--- config.mk ---
export PLATFORM = asap7
export DESIGN_NAME = alu_ctrl
export DESIGN_NICKNAME = d
export VERILOG_FILES = /design/src/rtl/alu_ctrl.sv
export SDC_FILE = /design/constraint.sdc
export NUM_CORES = 1
export LEC_CHECK = 0
export BUFFER_PORTS_ARGS = -buffer_cell BUFx2_ASAP7_75t_R
export CORE_ASPECT_RATIO = 0.9
export CORE_UTILIZATION = 40
export CORNER = TC
export DETAILED_ROUTE_END_ITERATION = 10
export HOLD_SLACK_MARGIN = 5.0
export PLACE_DENSITY = 0.74
export SLEW_MARGIN = 20
export SYNTH_ARGS = -nofsm -noshare
export SYNTH_HDL_FRONTEND = slang
export SYNTH_SLANG_ARGS = --single-unit
--- constraint.sdc ---
# times in ps, capacitances in fF
create_clock -name clk -period 336 [get_ports clk]
set_clock_uncertainty 20 [all_clocks]
set_input_delay 16.8 -clock clk [delete_from_list [all_inputs] [get_ports clk]]
set_output_delay 16.8 -clock clk [all_outputs]
set_load 2 [all_outputs]
--- src/rtl/alu_ctrl.sv ---
// rtl/alu_ctrl.sv - request/response sequencer driving an external combinational ALU
// Single-cycle ops use one EXEC pass; multiply is 32 shift-and-add passes through the ALU adder.
module alu_ctrl #(
   parameter int MUL_EN = 1
) (
   input  logic        clk,
   input  logic        rst,
   input  logic        req_valid,
   output logic        req_ready,
   input  logic [2:0]  req_op,
   input  logic [31:0] req_a,
   input  logic [31:0] req_b,
   output logic        rsp_valid,
   input  logic        rsp_ready,
   output logic [31:0] rsp_data,
   output logic        rsp_carry,
   output logic        rsp_err,
   output logic [31:0] alu_a,
   output logic [31:0] alu_b,
   output logic [2:0]  alu_control,
   input  logic [31:0] alu_dout,
   input  logic        alu_cout
);

   typedef enum logic [1:0] {IDLE, EXEC, MUL, RESP} state_t;

   localparam logic [2:0] OP_ADD = 3'b100;
   localparam logic [2:0] OP_SUB = 3'b101;
   localparam logic [2:0] OP_MUL = 3'b110;
   localparam logic [2:0] OP_BAD = 3'b111;

   state_t      state, state_n;
   logic [2:0]  op_q;
   logic [31:0] a_q, b_q;
   logic [31:0] acc, mcand, mplier;
   logic [5:0]  cnt;
   logic        req_illegal;
   logic        mul_done;

   assign req_illegal = (req_op == OP_BAD) || ((req_op == OP_MUL) && (MUL_EN == 0));
   // The counter runs one step past the last iteration so acc can be copied out cleanly.
   assign mul_done    = (cnt == 6'd32);
   assign req_ready   = (state == IDLE);
   assign rsp_valid   = (state == RESP);

   always_comb begin
      state_n     = state;
      alu_a       = '0;
      alu_b       = '0;
      alu_control = 3'b000;
      case (state)
         IDLE: begin
            if (req_valid) begin
               if (req_illegal)
                  state_n = RESP;
               else if (req_op == OP_MUL)
                  state_n = MUL;
               else
                  state_n = EXEC;
            end
         end
         EXEC: begin
            alu_a       = a_q;
            alu_b       = b_q;
            alu_control = op_q;
            state_n     = RESP;
         end
         MUL: begin
            alu_a       = acc;
            alu_b       = mplier[0] ? mcand : '0;
            alu_control = OP_ADD;
            if (mul_done)
               state_n = RESP;
         end
         RESP: begin
            if (rsp_ready)
               state_n = IDLE;
         end
         default: state_n = IDLE;
      endcase
   end

   always_ff @(posedge clk) begin
      if (rst) begin
         state     <= IDLE;
         op_q      <= '0;
         a_q       <= '0;
         b_q       <= '0;
         acc       <= '0;
         mcand     <= '0;
         mplier    <= '0;
         cnt       <= '0;
         rsp_data  <= '0;
         rsp_carry <= 1'b0;
         rsp_err   <= 1'b0;
      end else begin
         state <= state_n;
         case (state)
            IDLE: begin
               if (req_valid) begin
                  op_q   <= req_op;
                  a_q    <= req_a;
                  b_q    <= req_b;
                  acc    <= '0;
                  mcand  <= req_a;
                  mplier <= req_b;
                  cnt    <= '0;
                  if (req_illegal) begin
                     rsp_data  <= '0;
                     rsp_carry <= 1'b0;
                     rsp_err   <= 1'b1;
                  end
               end
            end
            EXEC: begin
               rsp_data  <= alu_dout;
               rsp_carry <= ((op_q == OP_ADD) || (op_q == OP_SUB)) ? alu_cout : 1'b0;
               rsp_err   <= 1'b0;
            end
            MUL: begin
               if (mul_done) begin
                  rsp_data  <= acc;
                  rsp_carry <= 1'b0;
                  rsp_err   <= 1'b0;
               end else begin
                  acc    <= alu_dout;
                  mcand  <= {mcand[30:0], 1'b0};
                  mplier <= {1'b0, mplier[31:1]};
                  cnt    <= cnt + 6'd1;
               end
            end
            default: ;
         endcase
      end
   end

endmodule

Word level (Yosys, flattened, before mapping)
Index checks and enable logic that the tools add are counted.
- flip-flop bits (word level): 205
- bits of input ports: 104
- output and inout port bits: 103
- word-level logic and storage cells: 67
- $add $sub $neg: 1
- eq/ne operators: 13
- mux-type cells: 34
- reductions and logical operators: 8
- operators by type and width (kind ; number):
    two-way mux 32 bit ; 10
    one-hot mux 32 bit (2 select lines) ; 5
    one-hot mux 32 bit (3 select lines) ; 1
    == test 3 bit, second input constant ; 4
    two-way mux 6 bit ; 2
    one-hot mux 6 bit (2 select lines) ; 1
    two-way mux 2 bit ; 5
    one-hot mux 2 bit (4 select lines) ; 1
    adder 6 x 1 -> 6 bit, second input constant ; 1
    == test 6 bit, second input constant ; 1
    two-way mux 1 bit ; 6
    inequality test 2 bit, second input constant ; 3
    one-hot mux 1 bit (3 select lines) ; 2
    one-hot mux 3 bit (2 select lines) ; 1
    AND reduction 3 bit ; 2
    == test 2 bit, second input constant ; 2
    inequality test 2 x 1 -> 1 bit, second input constant ; 2
    AND reduction 4 bit ; 1
    nonzero test 3 bit ; 1
    == test 2 x 1 -> 1 bit, second input constant ; 1
    zero test 2 bit ; 1
    AND reduction 2 bit ; 1
    nonzero test 2 bit ; 1
    logical OR 1 bit ; 1

Depth between registers and ports, before layout
Gate-level depths: netlist of the first run.
- depth in word-level cells: 5
- gate-level depth with buffers: 9
- mapped depth without buffers: 6

Least setup slack after synthesis of the first run
No wires, ideal clock.
- kind: register to register
- start point: register cnt[4]
- end point: register acc[21]
- setup time: 17.9 ps
- arrival: 256.3 ps
- required time: 298.1 ps
- path slack: 41.8 ps
- cell stages (with the launch flop): 8
- buffers on the path: 2
- period minus slack after synthesis: 294.2 ps
- cell sequence: DFFHQNx1 AND4x2 AND3x4 OA21x2 BUFx3 BUFx2 AND2x2 OA21x2
- word-level cells in the longest chain between the ends: 3
- ends and longest elaborated chain (what ; line ; RTL):
    start: declaration ; 36 ; logic [5:0] cnt;
    start signal: assignment ; 129 ; cnt <= cnt + 6'd1;
    == test 6 bit ; 42 ; assign mul_done = (cnt == 6'd32);
    inequality test 2 bit (no source line) ; - ;
    AND reduction 3 bit (no source line) ; - ;
    end signal: assignment ; 126 ; acc <= alu_dout;
    end: declaration ; 35 ; logic [31:0] acc, mcand, mplier;
Every way passes these cells.
A chain may end at the register's enable or synchronous reset.

Worst setup path after layout of the first run
- start point: register state[1]
- end point: output port alu_b[9]
- word-level cells in the longest chain between the ends: 2
- elaborated cells on any way between the ends: 3
- classes of those cells: eq/ne (2); mux (1)
- ends and longest elaborated chain (what ; line ; RTL):
    start: declaration ; 32 ; state_t state, state_n;
    start signal: assignment ; 97 ; state <= state_n;
    == test 2 bit / == test 2 x 1 -> 1 bit (equally long branches) ; 51 ; case (state)
    one-hot mux 32 bit (2 select lines) * ; 51 ;
    end: declaration ; 19 ; output logic [31:0] alu_b,
Every way passes the cells marked *; elsewhere a longest branch is shown, timed or not.

==> results.md, run 1 <==
- Endpoint class of the critical path: output port
- Vias per cell: 7.32
- PD cells: approximately 11,000 nW/um^2
- Vias: 14,000
- DP HPWL: 2510 um
- Yosys warnings: 1
- H-tree depth: 1
- Post-synth top area share: about two fifths
- Cells after DPL: 1,300
- Syn_nets: 1,140
- Final cell count without fillers: about 1,900
- Starting density of the core: 40.5%
- Routed Antenna Nets: 0
- Drt pass-1 iters: 4
- Distinct cells, synth: 31
- Vias in the first global route: 11,300
- Fin nets: 1,871
- Final setup margin: -18.3 ps
- Syn Area/Cell: 0.139 sq um
- WL M3: about 2300 um
- Fillers: roughly 1,400
- Final Hold Viols: 0
- Worst hold endpoint: mplier[26]
- M4 Wirelength: 567 um
- Worst Setup Path Type: flop to output port
- VDD IR-drop max: 0.00438 V
- Clock Sinks: just over 200
- CORE AREA: 355 sq um
- Pleak: around 200 nW
- Synthesized cell area: 144 sq um
- Unrepaired setup endpoints after global routing: true
- Hold path startpoint: req_b[26]
- TritonCTS clock tree: done
- CTS buffer count: 26
- Delay-heaviest family, CP: buffers and inverters
- FF+latch count, synth: 205
- Most frequent cells after synthesis: 205 x DFFHQNx1, 163 x NAND2x1, 128 x OA211x2
- Outcome: complete, but fails checks
- HP Class: input pin to flop
- I/O Buffers: 206
- GRT Util Overall: 10.8%
- Delay of the slowest critical-path stage: roughly 58 ps
- Antenna cells: 0
- Largest area contributor in the netlist: DFFHQNx1
- Register area share after synthesis: 41.5%
- WL M2: 1740 um
- DR iter-0 viols: 296
- Critical path arrival: about 320 ps
- Worst slew margin: between 50% and 60%
- Post-synthesis compound-gate area fraction: a little under a third
- Avg WL per Cell: 2.50 um
- Failing checks: setup timing
- Simple-gate share of the synthesized area: 19.2%
- Most common cell in the synthesized netlist: DFFHQNx1
- Die height: 20.0 um
- Clock root buffer: BUFx4
- Multi-input logic area: 72.5 sq um
- Syn Inst Count: just over 1,000
- RR Startpoint: state[0]
- Clock transition at path regs: roughly 17 ps
- Num rows: 66
- Top_reg_cell synth: DFFHQNx1
- Fin Hold WS: 6.77 ps
- Bufs and invs on worst path: 3
- Critical Path Start Type: flop
- Share of layout cells above drive strength 1: ~62%
- GP Congestion: 0.588
- Worst path slowest cell: DFFHQNx1
- Main combinational cell family by area after synthesis: compound AO/OA/AOI/OAI gates
- Chip width: between 20 and 25 um
- Final setup fails: approximately 120
- WHS Path Cells: 7
- Area Growth Syn to Fin: 48.2%
- Io pins: 207
- Drc violations: 0
- Post-synthesis adder-cell area fraction: 0%
- Final WL: 4790 um
- Max Cap Viol: 0
- XOR/XNOR share of the synthesized area: 0%
- Fin util: 60.1%
- First-pass GRT wire length: 6160 um
- DIE AREA: 440 sq um
- Congestion Overflow GR: 0
- Post-synthesis async set-or-reset flop share: 0%
- Skew-Pair Late Insertion Delay: 99 ps
- Largest net degree at the start of global routing: 74
- Clk buf depth: 3
- Worst-path fanout max: 13
- Max-slew violation count: 0
- Critical Path, Cell by Cell: BUFx3 > OR3x2 > BUFx12f > OAI22x1 > BUFx3
- Slew @ Worst Pin: 135 ps
- WP data required: between 200 and 300 ps
- Main area contributors after synthesis: DFFHQNx1 42%, OA211x2 10%, NAND2x1 9.9%
- Max Fclk: 2820 MHz
- Period minus WS final: roughly 350 ps
- RR Endpoint: mcand[16]
- Worst R2R Setup Slack: -12 ps
- Period utilization: 105%
- Worst Reg2Reg Path Length in Cells: 10
- Crit path top cell by count: BUFx3
- FF+latch area: roughly 60 sq um
[cells in the final DEF, fill, tap and decap left out, types with 22 or more instances in the layout]
| cell | synthesis | routed |
|---|---|---|
| NAND2x1 | 163 | 162 |
| BUFx8 | 0 | 24 |
| OA211x2 | 128 | 128 |
| DFFHQNx1 | 205 | 204 |
| OA21x2 | 49 | 49 |
| AND2x2 | 34 | 34 |
| OAI22x1 | 64 | 64 |
| BUFx6f | 8 | 22 |
| BUFx3 | 15 | 89 |
| AND3x1 | 64 | 64 |
| BUFx2 | 81 | 674 |
| AOI211x1 | 49 | 49 |
| INVx1 | 75 | 72 |
[where the power goes]
group,internal (mW),total [mW],switching [mW]
logic,0.399,0.755,0.356
registers,0.860,0.941,0.0815
clock network,0.320,0.587,0.267
[routing by layer]
layer  GRT usage, %  vias to the layer above  part of all wire (%)
M1                -                     5139                     -
M2             27.1                     7469                    36
M3             20.1                     1205                    48
M4             2.90                      184                    12
M5             2.77                        2                   3.3
M6                0                        2                     0
M7                0                        -                 0.063
[worst min-delay path, cell delays in order]
cell      delay [ps]
BUFx2             15
BUFx2             19
BUFx2             18
BUFx2             19
NAND2x1           12
OA211x2           25
AOI211x1          10
[layout make-up]
type,count,area share (%)
clock buffers,41,2.75
clock inverters,1,0.0342
inverters,76,1.61
multi-input cells,651,34.0
flip-flops and latches,205,28.0
well taps,132,1.80
repair buffers,807,31.8
[repair_timing]
action                                 CTS  global route
setup buffers                           17            10
hold buffers                           275           248
gates resized for setup                 84            56
cloned                                  11            10
setup endpoints to repair               67           128
endpoints found under the hold margin  205           193
pin swaps                               18            39
[flip-flops by register name, indices dropped and copies added, names as in the netlist]
register   count
op_q           3
acc           32
state          2
rsp_data      32
rsp_carry      1
cnt            6
mplier        32
a_q           32
mcand         32
b_q           32
rsp_err        1
[kinds of logic (layout without fill, tap and decap cells)]
kind of cell | Yosys count | after routing
buf+inv | 180 | 925
flops | 205 | 205
simple gates | 308 | 308
compound gates | 343 | 343
[through the flow]
step / TNS, ps / worst slack (ps) / power [mW] / instance area (sq um)
final: -821 / -18.3 / 2.28 / 213
after global routing: -1551 / -25.4 / 2.33 / 213
after CTS: -263 / -11.9 / 2.17 / 191
after detailed placement: 0 / 23.2 / 1.48 / 159
after global placement: 0 / 24.2 / 1.48 / 159
after floorplan: 0 / 41.8 / 1.38 / 144
[worst max path at each step]
stage	startpoint	end	slack [ps]	depth (start not counted)
2_1_floorplan	cnt[4]	acc[21]	42	7
3_3_place_gp	state[0]	rsp_data[23]	24	7
3_5_place_dp	state[0]	rsp_data[23]	23	7
4_1_cts	state[1]	alu_b[10]	-12	5
5_1_grt	state[1]	alu_b[10]	-25	5
6_report	state[1]	alu_b[9]	-18	5
No activity file was read; power rests on OpenSTA's default activity.
==> inputs of run 2 (changes only) <==
- clock period: 336 -> 360 ps (I/O delays scaled with it)
==> run 2 against run 1 <==
Setup slack worse by 5.9 ps. Routed wire length is 6.5% lower. Sequential cell count stayed put. Final area is 1.1% lower. Sequential share of layout area is 0.32 points higher. Power is 7.6% lower. Critical path type unchanged. Critical path depth stayed put. Core utilization is 0.66 points lower. Clock power hardly changed. The run still ends with setup timing unresolved. Count of clock-buffer cells in the layout is 2 higher. Hold slack better by 1.9 ps. Sequential power is 6.6% lower.
==> results.md, run 2 (same netlist as run 1, synthesis figures left out) <==
- Endpoint class of the critical path: output port (unchanged)
- Period minus WS final: 384 ps
- Dpl ws: 29.8 ps (was 23.2 ps)
- Final setup margin: -24.2 ps (was -18.3 ps)
- RR Startpoint: state[1] (was state[0])
- Clock power share: 27.8% (was 25.7%)
- Setup TNS: -412 ps (was -821 ps)
- Skew-Pair Late Insertion Delay: 100 ps (was 99 ps)
- Worst slew margin: 34.8% (was 57.7%)
- CTS buffer count: 25 (was 26)
- HP Class: input pin to flop (unchanged)
- Top Metal Used: M5 (was M7)
- Delay of the slowest critical-path stage: 66 ps (was 58 ps)
- Worst path slowest cell: DFFHQNx2 (was DFFHQNx1)
- Critical Path Start Type: flop (unchanged)
- Failing checks: setup timing (unchanged)
- Fin util: 59.4% (was 60.1%)
- Drt pass-1 iters: 4 (unchanged)
- Clk buf depth: 3 (unchanged)
- Avg WL per Cell: 2.33 um (was 2.50 um)
- Clock root buffer: BUFx4 (unchanged)
- Bufs and invs on worst path: 3 (unchanged)
- Vias in the first global route: 10,900 (was 11,300)
- GP Congestion: 0.559 (was 0.588)
- PD cells: 9990 nW/um^2 (was 10,700 nW/um^2)
- Max Fclk: 2600 MHz
- Critical Path, Cell by Cell: INVx1 > NAND2x2 > BUFx24 > OAI22x1 > BUFx2 (was BUFx3 > OR3x2 > BUFx12f > OAI22x1 > BUFx3)
- Clock transition at path regs: 16 ps (was 17 ps)
- Antenna cells: 0 (unchanged)
- Congestion Overflow GR: 0 (unchanged)
- Most frequent cells in the layout: 748 x BUFx2, 203 x DFFHQNx1, 153 x NAND2x1, 128 x OA211x2, 73 x INVx1 (was 674 x BUFx2, 204 x DFFHQNx1, 162 x NAND2x1, 128 x OA211x2, 89 x BUFx3)
- Clock Sinks: 205 (unchanged)
- Post-route cell area: 211 sq um (was 213 sq um)
- Delay-heaviest family, CP: buffers and inverters (unchanged)
- Power, Total: 2.11 mW (was 2.28 mW)
- Area Growth Syn to Fin: 46.6% (was 48.2%)
- Starting density of the core: 40.5% (unchanged)
- Sw Ratio: 30.4% (was 30.9%)
- Worst-path fanout max: 61 (was 13)
- Final setup fails: 22 (was 122)
- Max-slew violation count: 0 (unchanged)
- Pleak: 196 nW (was 201 nW)
- Hold path startpoint: req_b[25] (was req_b[26])
- Final WL: 4480 um (was 4790 um)
- Worst Setup Path Type: flop to output port (unchanged)
- Final cell count without fillers: 1,923 (was 1,913)
- Share of layout cells above drive strength 1: 62.4% (was 61.7%)
- Period utilization: 107%
- Worst hold endpoint: mplier[25] (was mplier[26])
- Io pins: 207 (unchanged)
- Fin Hold WS: 8.68 ps (was 6.77 ps)
- Final Hold Viols: 0 (unchanged)
- I/O Buffers: 206 (unchanged)
- Unrepaired setup endpoints after global routing: true (unchanged)
- Outcome: complete, but fails checks (unchanged)
- WHS Path Cells: 7 (unchanged)
- Die height: 20.0 um (unchanged)
- WL M2: 1610 um (was 1740 um)
- Vias per cell: 7.10 (was 7.32)
- Largest net degree at the start of global routing: 131 (was 74)
- Pint: 1.47 mW (was 1.58 mW)
- Sequential power share: 41.7% (was 41.2%)
- Routed Antenna Nets: 0 (unchanged)
- GRT Util Overall: 10.1% (was 10.8%)
- M4 Wirelength: 587 um (was 567 um)
- Critical path arrival: 346 ps (was 318 ps)
- Vias: 13,600 (was 14,000)
- Slew @ Worst Pin: 209 ps (was 135 ps)
- CORE AREA: 355 sq um (unchanged)
- Num rows: 66 (unchanged)
- VDD IR-drop max: 0.00391 V (was 0.00438 V)
- Sw Pwr: 0.640 mW (was 0.705 mW)
- Combinational power share: 30.5% (was 33.1%)
- Most common cell after layout, fill and taps aside: BUFx2 (unchanged)
- Worst R2R Setup Slack: 3 ps (was -12 ps)
- DIE AREA: 440 sq um (unchanged)
- Max Cap Viol: 0 (unchanged)
- Worst Reg2Reg Path Length in Cells: 10 (unchanged)
- Fillers: 1,492 (was 1,449)
- Placed inst area: 158 sq um (was 159 sq um)
- First-pass GRT wire length: 5840 um (was 6160 um)
- DP HPWL: 2430 um (was 2510 um)
- RR Endpoint: b_q[20] (was mcand[16])
- Drc violations: 0 (unchanged)
- WP data required: 322 ps (was 299 ps)
- TritonCTS clock tree: done (unchanged)
- Fin nets: 1,878 (was 1,871)
- Cells after DPL: 1,289 (was 1,300)
- WL M3: 2130 um (was 2320 um)
- H-tree depth: 1 (unchanged)
- DR iter-0 viols: 380 (was 296)
- Chip width: 22.0 um (unchanged)
-- run 2: changes by cell type in the layout (fill, tap and decap cells not counted), sizes merged --
| cell | before | now |
|---|---|---|
| BUF | 848 | 858 |
-- run 2: worst register-to-register path: stages (launching register included) --
cell and delay [ps]:
DFFHQNx2 66, BUFx3 25, BUFx3 23, NAND2x2 18, INVx2 12, NAND2x2 18, BUFx24 36, BUFx24 41
NAND2x1 33, OA211x2 40, BUFx2 21
-- run 2: worst max path at each step --
stage / start / endpoint / slack (ps) / cells past startpoint
after global placement: state[1] / mplier[11] / 36 / 5
after CTS: state[0] / alu_b[28] / 3 / 5
after detailed placement: state[1] / mplier[13] / 30 / 5
after global routing: state[1] / alu_a[19] / -21 / 5
after floorplan: cnt[4] / acc[21] / 66 / 7
final: state[1] / alu_a[15] / -24 / 5
-- run 2: final cells by class --
cell class	count	area (sq um)	share of cell area (%)
multi-input cells	651	73.0	34.6
repair buffers	815	64.3	30.5
flip-flops and latches	205	59.8	28.3
clock buffers	43	6.52	3.09
well taps	132	3.85	1.82
inverters	76	3.41	1.62
clock inverters	1	0.117	0.0553
-- run 2: power by group through the flow --
stage                     Clock, mW  Sequential, mW  Combinational, mW
after CTS                     0.590           0.876              0.545
after detailed placement          0           0.898              0.477
final                         0.586           0.879              0.643
after global placement            0           0.898              0.474
after floorplan                   0           0.882              0.401
after global routing          0.612           0.882              0.668
-- run 2: per-layer routing --
metal	vias to the layer above	global-route usage, %
M7	-	0
M6	0	0
M5	0	2.71
M4	158	3.35
M3	1100	17.9
M2	7233	26.0
M1	5156	-
-- run 2: timing repair --
action | 4_1_cts | 5_1_grt
hold buffers | 270 | 301
setup buffers | 5 | 4
hold endpoints to repair | 205 | 205
pin swaps | 0 | 10
gates cloned | 1 | 7
setup endpoints to repair | 67 | 131
gates resized for setup | 6 | 66
==> inputs of run 3 (changes only) <==
- clock period: 360 -> 370 ps (I/O delays scaled with it)
==> run 3 against run 2 <==
The run still ends with setup timing unresolved. Via count down 0.24%. Critical path depth increased by 4. Combinational power down 4.7%. Sequential power down 2.6%. Setup slack improved by 22 ps. Global-route usage barely moved. Count of clock-buffer cells in the layout unchanged. Final cell count is 0.26% higher. Clock power is 1% higher. Register-to-register slack got worse by 5 ps. Routed wire length barely moved.
==> results.md, run 3 (same netlist as run 1, synthesis figures left out) <==
- Failing checks: setup timing (unchanged)
- Dpl ws: 40.8 ps (was 29.8 ps)
- Worst Setup Path Type: flop to flop (was flop to output port)
- Final WL: 4480 um (about the same)
- Antenna cells: 0 (unchanged)
- DR iter-0 viols: 308 (was 380)
- Critical path endpoint: mplier[8] (was alu_a[15])
- Clk buf depth: 3 (unchanged)
- Final setup margin: -2.24 ps (was -24.2 ps)
- Critical Path Start: state[1] (unchanged)
- Worst path slowest cell: DFFHQNx1 (was DFFHQNx2)
- Period utilization: 101%
- Max-slew violation count: 0 (unchanged)
- CORE AREA: 355 sq um (unchanged)
- Most common cell after layout, fill and taps aside: BUFx2 (unchanged)
- Max Fclk: approximately 2700 MHz
- Combinational power share: 29.7% (was 30.5%)
- First-pass GRT wire length: 5790 um (was 5840 um)
- Pint: 1.43 mW (was 1.47 mW)
- Worst Reg2Reg Path Length in Cells: 9 (was 10)
- Critical path arrival: 431 ps (was 346 ps)
- HP Class: input pin to flop (unchanged)
- PD cells: 9880 nW/um^2 (was 9990 nW/um^2)
- H-tree depth: 1 (unchanged)
- Most frequent cells in the layout: 770 x BUFx2, 205 x DFFHQNx1, 162 x NAND2x1, 128 x OA211x2, 73 x INVx1 (was 748 x BUFx2, 203 x DFFHQNx1, 153 x NAND2x1, 128 x OA211x2, 73 x INVx1)
- Routed Antenna Nets: 0 (unchanged)
- Fillers: 1,537 (was 1,492)
- Post-route cell area: 209 sq um (was 211 sq um)
- Hold path startpoint: rst (was req_b[25])
- Num rows: 66 (unchanged)
- Chip width: 22.0 um (unchanged)
- Sequential power share: 41.5% (was 41.7%)
- WP data required: 429 ps (was 322 ps)
- TritonCTS clock tree: done (unchanged)
- Congestion Overflow GR: 0 (unchanged)
- Drc violations: 0 (unchanged)
- Share of layout cells above drive strength 1: 61.9% (was 62.4%)
- Clock power share: 28.8% (was 27.8%)
- Delay-heaviest family, CP: compound AO/OA/AOI/OAI gates (was buffers and inverters)
- GP Congestion: 0.568 (was 0.559)
- Critical Path Start Type: flop (unchanged)
- Vias: 13,600 (about the same)
- Final Hold Viols: 0 (unchanged)
- Final setup fails: 2 (was 22)
- Outcome: complete, but fails checks (unchanged)
- Area Growth Syn to Fin: 45.1% (was 46.6%)
- Delay of the slowest critical-path stage: 67 ps (was 66 ps)
- Endpoint class of the critical path: flop (was output port)
- Slew @ Worst Pin: 224 ps (was 209 ps)
- I/O Buffers: 206 (unchanged)
- Worst-path fanout max: 70 (was 61)
- Skew-Pair Late Insertion Delay: 100 ps (about the same)
- Max Cap Viol: 0 (unchanged)
- Clock Sinks: 205 (unchanged)
- VDD IR-drop max: 0.00325 V (was 0.00391 V)
- Sw Ratio: 30.6% (was 30.4%)
- Largest net degree at the start of global routing: 97 (was 131)
- Pleak: 191 nW (was 196 nW)
- RR Startpoint: state[1] (unchanged)
- Fin nets: 1,882 (was 1,878)
- DIE AREA: 440 sq um (unchanged)
- Clock root buffer: BUFx4 (unchanged)
- Worst slew margin: 29.8% (was 34.8%)
- Bufs and invs on worst path: 4 (was 3)
- Clock transition at path regs: 17 ps (was 16 ps)
- Vias in the first global route: 10,900 (unchanged)
- RR Endpoint: mplier[8] (was b_q[20])
- Drt pass-1 iters: 4 (unchanged)
- Die height: 20.0 um (unchanged)
- Starting density of the core: 40.5% (unchanged)
- Vias per cell: 7.06 (was 7.10)
- Io pins: 207 (unchanged)
- Critical Path, Cell by Cell: BUFx3 > BUFx6f > NAND2x2 > INVx2 > NAND2x2 > OAI21x1 > BUFx6f > OA211x2 > AOI211x1 (was INVx1 > NAND2x2 > BUFx24 > OAI22x1 > BUFx2)
- Power, Total: 2.06 mW (was 2.11 mW)
- Period minus WS final: between 300 and 400 ps
- GRT Util Overall: 10.1% (about the same)
- DP HPWL: 2520 um (was 2430 um)
- Worst path depth: 9 (was 5)
- Sw Pwr: 0.631 mW (was 0.640 mW)
- CTS buffer count: 26 (was 25)
- Avg WL per Cell: 2.32 um (was 2.33 um)
- Unrepaired setup endpoints after global routing: true (unchanged)
- Worst R2R Setup Slack: -2 ps (was 3 ps)
- Setup TNS: -3.84 ps (was -412 ps)
- Placed inst area: 158 sq um (about the same)
## run 3: worst min path at each step
stage                           to  slack, ps  cells past startpoint
after floorplan           state[1]          9                      2
after global placement    state[1]         32                      3
after CTS                  b_q[24]        -66                      2
after detailed placement  state[1]         33                      3
final                       cnt[4]          8                      4
after global routing      mcand[0]          6                      6
## run 3: per-stage QoR
stage	hold WS (ps)	std cells	utilization [%]
global route	6.00	1928	58.8
detailed placement	33.3	1298	44.5
finish	8.19	1928	58.8
floorplan	8.76	1036	-
global placement	32.3	1298	44.5
CTS	-65.6	1621	52.3
## run 3: power groups by stage
| stage | Clock [mW] | Sequential, mW | Combinational (mW) |
|---|---|---|---|
| 2_1_floorplan | 0 | 0.858 | 0.391 |
| 3_3_place_gp | 0 | 0.874 | 0.465 |
| 3_5_place_dp | 0 | 0.874 | 0.466 |
| 4_1_cts | 0.594 | 0.853 | 0.535 |
| 5_1_grt | 0.616 | 0.858 | 0.638 |
| 6_report | 0.594 | 0.856 | 0.613 |
## run 3: worst register-to-register path: stages, from the launching register on
cell,delay [ps]
DFFHQNx1,67
BUFx3,32
BUFx6f,19
NAND2x2,14
INVx2,12
NAND2x2,19
OAI21x1,22
BUFx6f,37
OA211x2,93
AOI211x1,17
## run 3: repair_timing
action / CTS / global route
setup buffers: 5 / 2
setup endpoints to repair: 50 / 49
pin swaps: 1 / 3
hold endpoints to repair: 205 / 205
resized for setup: 8 / 32
gates cloned: 0 / 3
hold buffers: 272 / 302
## run 3: final cells by class
cell class	instances	area [sq um]	area share, %
clock buffer	43	6.65	3.18
tap	132	3.85	1.84
inverter	76	3.38	1.62
clock inverter	3	0.277	0.133
sequential	205	59.8	28.6
timing repair buffer	818	62.4	29.9
multi-input combinational	651	72.5	34.7
## run 3: layer usage
metal	global-route usage (%)	vias to the layer above	wire, um
M7	0	-	0
M6	0	0	0
M5	2.53	0	167
M4	3.50	168	518
M3	18.3	1011	2160
M2	25.4	7270	1630
M1	-	5165	-
